[config.mk]
export PLATFORM = ihp-sg13g2
export DESIGN_NAME = fp_add_issue
export DESIGN_NICKNAME = d
export VERILOG_FILES = /design/src/rtl/fp_internal_pkg.sv /design/src/rtl/fp_unpack.sv /design/src/rtl/fp_add_issue.sv
export SDC_FILE = /design/constraint.sdc
export NUM_CORES = 1
export LEC_CHECK = 0
export BUFFER_PORTS_ARGS = -buffer_cell sg13g2_buf_2
export CORE_ASPECT_RATIO = 1.4
export CORE_MARGIN = 30
export CORE_UTILIZATION = 45
export CTS_CLUSTER_DIAMETER = 150
export DETAILED_ROUTE_END_ITERATION = 8
export GPL_TIMING_DRIVEN = 0
export HOLD_SLACK_MARGIN = 0.1
export PLACE_DENSITY_LB_ADDON = 0.1
export SETUP_SLACK_MARGIN = 0.3
export SLEW_MARGIN = 20
export SYNTH_ARGS = -nofsm -noshare
export SYNTH_HDL_FRONTEND = slang
export SYNTH_SLANG_ARGS = --single-unit
[constraint.sdc]
create_clock -name clk -period 1.66 [get_ports clk]
set_input_delay 0.166 -clock clk [delete_from_list [all_inputs] [get_ports clk]]
set_output_delay 0.166 -clock clk [all_outputs]
set_load 0.005 [all_outputs]
[src/rtl/fp_internal_pkg.sv]
// Shared definitions for the FP adder's internal operand word {exc, sign, exp, frac}
// and the binary32 unpack function used by the issue stage.
package fp_internal_pkg;

  localparam int SIZE_MANTISSA = 24;
  localparam int SIZE_EXPONENT = 8;
  localparam int SIZE_EXC      = 2;
  localparam int FRAC_W        = SIZE_MANTISSA - 1;
  localparam int WORD_W        = SIZE_EXC + 1 + SIZE_EXPONENT + FRAC_W;

  localparam int FRAC_LSB = 0;
  localparam int EXP_LSB  = FRAC_W;
  localparam int SIGN_BIT = FRAC_W + SIZE_EXPONENT;
  localparam int EXC_LSB  = SIGN_BIT + 1;

  localparam logic [SIZE_EXC-1:0] EXC_ZERO   = 2'b00;
  localparam logic [SIZE_EXC-1:0] EXC_NORMAL = 2'b01;
  localparam logic [SIZE_EXC-1:0] EXC_INF    = 2'b10;
  localparam logic [SIZE_EXC-1:0] EXC_NAN    = 2'b11;

  // Denormals are flushed to a signed zero; NaN payloads pass through untouched.
  function automatic logic [WORD_W-1:0] unpack_b32(input logic [31:0] v);
    logic                     sign_f;
    logic [SIZE_EXPONENT-1:0] exp_f;
    logic [FRAC_W-1:0]        frac_f;
    logic [FRAC_W-1:0]        frac_o;
    logic [SIZE_EXC-1:0]      exc_o;
    sign_f = v[31];
    exp_f  = v[30:23];
    frac_f = v[22:0];
    if (exp_f == 8'h00) begin
      exc_o  = EXC_ZERO;
      frac_o = 23'd0;
    end else if (exp_f == 8'hFF) begin
      if (frac_f == 23'd0) begin
        exc_o = EXC_INF;
      end else begin
        exc_o = EXC_NAN;
      end
      frac_o = frac_f;
    end else begin
      exc_o  = EXC_NORMAL;
      frac_o = frac_f;
    end
    return {exc_o, sign_f, exp_f, frac_o};
  endfunction

endpackage

[src/rtl/fp_unpack.sv]
// Combinational binary32 -> internal adder word converter.
module fp_unpack
  import fp_internal_pkg::*;
(
  input  logic [31:0]       word,
  output logic [WORD_W-1:0] unpacked
);

  // Classify and repack one operand.
  always_comb begin
    unpacked = unpack_b32(word);
  end

endmodule

[src/rtl/fp_add_issue.sv]
// Operand issue stage for the dual-path FP adder: unpack both operands and queue them
// in a small FIFO. Optional statistics counters are enabled with FP_ISSUE_STATS_EN.
module fp_add_issue
  import fp_internal_pkg::*;
#(
  parameter int SIZE_MANTISSA = 24,
  parameter int SIZE_EXPONENT = 8,
  parameter int SIZE_EXC      = 2,
  parameter int DEPTH         = 4,
  parameter int TAG_W         = 4
) (
  input  logic                                         clk,
  input  logic                                         rst,
  input  logic                                         flush,
  input  logic                                         in_valid,
  output logic                                         in_ready,
  input  logic                                         in_sub,
  input  logic [31:0]                                  in_a,
  input  logic [31:0]                                  in_b,
  input  logic [TAG_W-1:0]                             in_tag,
  output logic                                         out_valid,
  input  logic                                         out_ready,
  output logic                                         out_sub,
  output logic [SIZE_EXC+SIZE_EXPONENT+SIZE_MANTISSA-1:0] out_a,
  output logic [SIZE_EXC+SIZE_EXPONENT+SIZE_MANTISSA-1:0] out_b,
  output logic [TAG_W-1:0]                             out_tag,
`ifdef FP_ISSUE_STATS_EN
  output logic [31:0]                                  stat_issued,
  output logic [15:0]                                  stat_special,
`endif
  output logic [$clog2(DEPTH):0]                       level
);

  localparam int AW = $clog2(DEPTH);

  logic [WORD_W-1:0] unp_a_s;
  logic [WORD_W-1:0] unp_b_s;

  logic [AW:0]       wr_ptr_r;
  logic [AW:0]       rd_ptr_r;
  logic              mem_sub_r [DEPTH];
  logic [WORD_W-1:0] mem_a_r   [DEPTH];
  logic [WORD_W-1:0] mem_b_r   [DEPTH];
  logic [TAG_W-1:0]  mem_tag_r [DEPTH];

  logic full_s;
  logic empty_s;
  logic push_s;
  logic pop_s;

  fp_unpack u_unpack_a (.word(in_a), .unpacked(unp_a_s));
  fp_unpack u_unpack_b (.word(in_b), .unpacked(unp_b_s));

  // Full/empty derive from registered pointers, so a pop at full cannot free a slot the same cycle.
  always_comb begin
    empty_s = (wr_ptr_r == rd_ptr_r);
    full_s  = (wr_ptr_r[AW] != rd_ptr_r[AW]) && (wr_ptr_r[AW-1:0] == rd_ptr_r[AW-1:0]);
    push_s  = in_valid && !full_s;
    pop_s   = !empty_s && out_ready;
  end

  // Pointer update; flush and reset discard any concurrent push/pop.
  always_ff @(posedge clk) begin
    if (rst || flush) begin
      wr_ptr_r <= '0;
      rd_ptr_r <= '0;
    end else begin
      if (push_s) begin
        wr_ptr_r <= wr_ptr_r + (AW+1)'(1);
      end
      if (pop_s) begin
        rd_ptr_r <= rd_ptr_r + (AW+1)'(1);
      end
    end
  end

  // Storage holds operands already unpacked; only reset clears it.
  always_ff @(posedge clk) begin
    if (rst) begin
      for (int i = 0; i < DEPTH; i++) begin
        mem_sub_r[i] <= 1'b0;
        mem_a_r[i]   <= '0;
        mem_b_r[i]   <= '0;
        mem_tag_r[i] <= '0;
      end
    end else if (push_s && !flush) begin
      mem_sub_r[wr_ptr_r[AW-1:0]] <= in_sub;
      mem_a_r[wr_ptr_r[AW-1:0]]   <= unp_a_s;
      mem_b_r[wr_ptr_r[AW-1:0]]   <= unp_b_s;
      mem_tag_r[wr_ptr_r[AW-1:0]] <= in_tag;
    end
  end

  // Head entry and status are read straight from registered state.
  always_comb begin
    in_ready  = !full_s;
    out_valid = !empty_s;
    level     = wr_ptr_r - rd_ptr_r;
    out_sub   = mem_sub_r[rd_ptr_r[AW-1:0]];
    out_a     = mem_a_r[rd_ptr_r[AW-1:0]];
    out_b     = mem_b_r[rd_ptr_r[AW-1:0]];
    out_tag   = mem_tag_r[rd_ptr_r[AW-1:0]];
  end

`ifdef FP_ISSUE_STATS_EN
  logic [31:0] stat_issued_r;
  logic [15:0] stat_special_r;
  logic        special_s;

  // A pair is special when either operand is infinity or NaN (exc MSB set).
  always_comb begin
    special_s = unp_a_s[EXC_LSB+1] || unp_b_s[EXC_LSB+1];
  end

  // Counters survive flush and wrap naturally.
  always_ff @(posedge clk) begin
    if (rst) begin
      stat_issued_r  <= 32'd0;
      stat_special_r <= 16'd0;
    end else if (!flush) begin
      if (pop_s) begin
        stat_issued_r <= stat_issued_r + 32'd1;
      end
      if (push_s && special_s) begin
        stat_special_r <= stat_special_r + 16'd1;
      end
    end
  end

  assign stat_issued  = stat_issued_r;
  assign stat_special = stat_special_r;
`endif

endmodule

==> flow_summary.json, run 1 <==
{
  "status": "complete, no violations",
  "ff_latch_area_um2": 14710,
  "dieWidth_um": 265.6,
  "drtAntennaViolNets": 0,
  "rsz0062_at_grt": "true",
  "hold_viol_final": 0,
  "fmax_mhz": 636.2,
  "arrival_ns": 1.41,
  "firstDrtPassIters": 4,
  "cts_made_buffers": 47,
  "multiInputGateArea_um2": 10290,
  "grt_max_degree": 9,
  "ys_seq_elements": 300,
  "nWellTaps": 0,
  "drtIter0Drc": 714,
  "wl_um": 71540,
  "dpl.hpwl_um": 52300,
  "vias": 12510,
  "synthTopCellsByArea": "dfrbpq_1, mux4_1, o21ai_1, nand2_1, nand2b_1",
  "fin_setup_tns_ns": 0,
  "p_per_area_nw_per_um2": 451.4,
  "fin_util": 0.6730,
  "fin_skew_ns": 0.007539,
  "place_congestion": 0.5058,
  "period_minus_slack_ns": 1.572,
  "port_buffers": 135,
  "area_delta_synth_final_pct": 48.77,
  "synth.distinct_cells": 34,
  "synth_commonest_cells": "dfrbpq_1, o21ai_1, nand2_1, nand2b_1, inv_1",
  "leakagePower_nw": 1609,
  "core_area_um2": 58880,
  "clk_path_buf_depth": 3,
  "synth_top_area_cell": "dfrbpq_1",
  "drive_gt1_frac": 0.2306,
  "cp.required_ns": 1.49,
  "cts_tree": "built",
  "overflow": 0,
  "hp-class": "in2reg",
  "drv_fanout": 0,
  "initial_core_util": 0.4524,
  "netlist_area_um2": 26640,
  "synth_top_area_frac": 0.5518,
  "worst_pin_slew_ns": 0.3669,
  "cts_root_buf": "buf_16",
  "vdd_ir_drop_max_v": 0.009122,
  "slew_violations": 0,
  "fp-row-count": 76,
  "antenna_found_initial": 0,
  "setup_ws_ns": 0.08820,
  "ios": 152,
  "vias_per_cell": 5.897,
  "ys_seq_area_frac": 0.5518,
  "nNetsFinal": 2194,
  "min_period_over_period": 0.9469,
  "die-area_um2": 92400,
  "insertion_delay_ns": 0.27,
  "drc": 0,
  "cts_max_level": 3,
  "syn_area_per_cell_um2": 19.58,
  "cp-start-kind": "flop",
  "end_kind": "output port",
  "synth_cells": 1360,
  "synth-main-ff-cell": "dfrbpq_1",
  "grt_pass1_wl_um": 99400,
  "num-fill-cells": 2582,
  "setup_violations": 0,
  "clkTransAtPathRegs_ns": 0.03,
  "yosys.cell_count.top_type": "dfrbpq_1",
  "yosys_warnings": 1,
  "place_ws_ns": -0.6618,
  "worstSetupPathType": "reg2out",
  "drv_cap": 0,
  "fp.dieH_um": 347.9,
  "grt_use_total": 0.09635,
  "crit_fanout": 3,
  "antenna_cells": 0,
  "grt_pass1_vias": 12490,
  "cts_sinks": 300,
  "wire_per_inst_um": 33.73,
  "relSlewSlack": 0.8537
}
==> cell usage in the layout, fill, tap and decap left out, types with 9 or more instances in the layout <==
cell type      instances
tiehi                300
dfrbpq_1             295
o21ai_1              227
buf_2                178
nand2_1              147
buf_16               139
buf_1                101
nand2b_1              92
inv_1                 82
buf_8                 81
mux4_1                73
dlygate4sd3_1         71
nand2_2               46
nand3_1               41
nand3b_1              41
and2_1                35
a21o_1                25
a22oi_1               23
mux2_1                18
buf_4                 17
nor2_1                12
nor4_1                11
nor2b_1                9
==> critical path: stages, from the launching register on <==
cell	delay [ns]
dfrbpq_1	0.19
buf_8	0.08
xnor2_1	0.11
buf_1	0.10
buf_1	0.07
buf_1	0.07
buf_1	0.07
buf_2	0.08
buf_2	0.07
buf_8	0.07
xor2_1	0.12
buf_2	0.11
==> stage by stage <==
step                      instance area (um^2)  instances  hold WS [ns]  power (mW)
final                                    39630       2121        0.1383       17.89
after global routing                     39630       2121        0.1127       18.25
after CTS                                37160       2068        0.1011       17.75
after detailed placement                 30740       1892        0.2784       10.92
after global placement                   30030       1794        0.2713       10.86
after floorplan                          28810       1659        0.2615       10.56
==> worst paths after layout <==
check	startpoint	endpoint	slack [ns]	depth (start not counted)
hold / removal	in_b[28]	mem_b_r[0][28]	0.14	3
setup / recovery	wr_ptr_r[1]	level[1]	0.09	11
hold reg to reg	mem_a_r[3][5]	mem_a_r[3][5]	0.28	2
setup reg to reg	wr_ptr_r[1]	mem_a_r[1][5]	0.09	14
==> area by class of cell <==
class | instances | area share
Sequential cell | 300 | 0.3711
Multi-Input combinational cell | 848 | 0.2597
Timing Repair Buffer | 412 | 0.1793
Buffer | 126 | 0.06667
Clock buffer | 49 | 0.05609
Tie cell | 300 | 0.05495
Inverter | 85 | 0.01190
Clock inverter | 1 | 0.0002747
==> flip-flops by register name (all words and copies together), names as in the netlist, named ones only <==
register	cells
wr_ptr_r	3
mem_tag_r	16
rd_ptr_r	3
mem_sub_r	4
mem_b_r	136
mem_a_r	136
==> layer usage <==
metal,wire [um],GRT usage,part of all wire
Metal5,15,0,0.00021
Metal4,3163,0.004068,0.044
Metal3,29210,0.1440,0.41
Metal2,39150,0.2474,0.55
==> cell families after synthesis <==
group | Yosys count | share of synthesized area
compound gates | 280 | 0.1007
xor+xnor | 11 | 0.005995
buf+inv | 211 | 0.07017
flops | 300 | 0.5518
mux | 91 | 0.1167
other cells | 1 | 0.0002725
simple gates | 466 | 0.1544
==> where the power goes <==
| group | internal, mW | switching [mW] | total, mW |
|---|---|---|---|
| logic | 0.755 | 0.587 | 1.34 |
| clock network | 4.30 | 2.25 | 6.55 |
| registers | 9.96 | 0.0422 | 10.0 |
==> repair_timing <==
item,CTS,global route
hold buffers,71,0
pin swaps,42,111
endpoints found under the hold margin,180,0
setup buffers,55,53
gates resized for setup,329,215
endpoints found under the setup margin,366,356
(Power assumes the default switching activity.)
==> run 2: changes to the inputs <==
Settings changed: CORE_UTILIZATION 45 to 35, SKIP_CTS_REPAIR_TIMING set to 1.
==> flow_summary.json, run 2 (same netlist as run 1, synthesis figures left out) <==
{
  "antenna_cells": 0,
  "dpl.hpwl_um": 56370,
  "insertion_delay_ns": 0.27,
  "core_area_um2": 75680,
  "cp-start-kind": "flop",
  "most-common-layout-cells": "tiehi, dfrbpq_1, o21ai_1",
  "die-area_um2": 113300,
  "p_per_area_nw_per_um2": 473.4,
  "drv_cap": 0,
  "grt_pass1_wl_um": 102000,
  "clkTransAtPathRegs_ns": 0.02,
  "leakagePower_nw": 2671,
  "nNetsFinal": 2155,
  "vias_per_cell": 5.726,
  "cts_max_level": 3,
  "vias": 11920,
  "grt_pass1_vias": 12130,
  "initial_core_util": 0.3520,
  "drtIter0Drc": 472,
  "fin_skew_ns": 0.005183,
  "hp-start": "in_a[14]",
  "r2r_setup_slack_ns": 0.14,
  "ios": 152,
  "drtAntennaViolNets": 0,
  "r2r-start": "wr_ptr_r[0]",
  "vdd_ir_drop_max_v": 0.01474,
  "fin_setup_tns_ns": 0,
  "cts_made_buffers": 47,
  "r2r-end": "mem_b_r[0][25]",
  "arrival_ns": 1.68,
  "reg2reg_depth": 14,
  "nWellTaps": 0,
  "fp.dieH_um": 386.4,
  "worstSetupPathType": "reg2reg",
  "min_path_cells": 3,
  "cts_root_buf": "buf_16",
  "grt_max_degree": 9,
  "dieWidth_um": 293.1,
  "worst_pin_slew_ns": 0.3735,
  "port_buffers": 135,
  "hold_viol_final": 0,
  "wl_um": 73950,
  "period_minus_slack_ns": 1.521,
  "place_congestion": 0.5136,
  "crit_fanout": 8,
  "drc": 0,
  "wire_per_inst_um": 35.52,
  "hp-class": "in2reg",
  "rsz0062_at_grt": "true",
  "slew_violations": 0,
  "relSlewSlack": 0.8510,
  "fp-row-count": 86,
  "drive_gt1_frac": 0.2017,
  "cts_sinks": 300,
  "antenna_found_initial": 0,
  "drv_fanout": 0,
  "firstDrtPassIters": 4,
  "hold_path_end": "mem_a_r[1][14]",
  "reg.largest.list": "mem_a_r: 136 flops, mem_b_r: 136 flops, mem_tag_r: 16 flops",
  "cts_tree": "built",
  "overflow": 0,
  "layout_commonest_cell": "tiehi",
  "min_period_over_period": 0.9165,
  "fmax_mhz": 657.3,
  "end_kind": "flop",
  "clk_path_buf_depth": 3,
  "num-fill-cells": 4284,
  "finalPower_mw": 17.81,
  "grt_use_total": 0.08205,
  "cp.required_ns": 1.81,
  "setup_violations": 0,
  "area_delta_synth_final_pct": 41.23,
  "status": "complete, no violations"
}
## run 2: layer usage
metal	wire length, um	global-route usage	up-vias
Metal1	-	-	6151
Metal2	39600	0.1987	5608
Metal3	33210	0.1345	162
Metal4	1138	0.001014	0
Metal5	0	0	-
## run 2: worst max path at each step
stage                           start              to  cells after the start
final                     wr_ptr_r[0]  mem_b_r[0][25]                     14
after global routing      rd_ptr_r[2]  mem_a_r[3][29]                      9
after CTS                        flop       out_a[32]                      6
after detailed placement  wr_ptr_r[1]  mem_a_r[1][16]                     14
after global placement    wr_ptr_r[2]  mem_b_r[3][16]                      7
after floorplan           wr_ptr_r[1]  mem_a_r[1][10]                     11
## run 2: area by class of cell
type,count,area (um^2),area share
inverter,85,464.5,0.01235
multi-input combinational,848,10200,0.2712
sequential,300,14710,0.3909
clock buffer,49,2223,0.05908
tie,300,2177,0.05788
buffer,126,2304,0.06125
timing repair buffer,373,5530,0.1470
clock inverter,1,10.89,0.0002894
## run 2: critical path: stages (launching register included)
cell and delay [ns]:
dfrbpq_1 0.18, buf_8 0.09, xnor2_1 0.11, and3_1 0.11, buf_8 0.08, buf_16 0.07, nor4_2 0.17, buf_8 0.14
buf_2 0.09, buf_8 0.07, buf_16 0.06, buf_16 0.07, buf_8 0.07, a22oi_1 0.05, inv_1 0.04
## run 2: per-stage QoR
step,hold WS (ns),instance area [um^2],std cells,utilization,setup slack [ns]
floorplan,0.2615,28810,1659,-,0.3934
detailed placement,0.2758,30740,1892,0.4062,-0.6822
CTS,0.02751,32970,1942,0.4357,-0.9749
finish,0.1092,37620,2082,0.4971,0.1386
global placement,0.2718,30030,1794,0.3968,-0.09570
global route,0.1038,37620,2082,0.4971,0.04104
## run 2: where the power goes
group          switching (mW)  internal (mW)
Sequential             0.0413           9.96
Clock                    2.28           4.30
Combinational           0.571          0.657
Total                    2.89           14.9
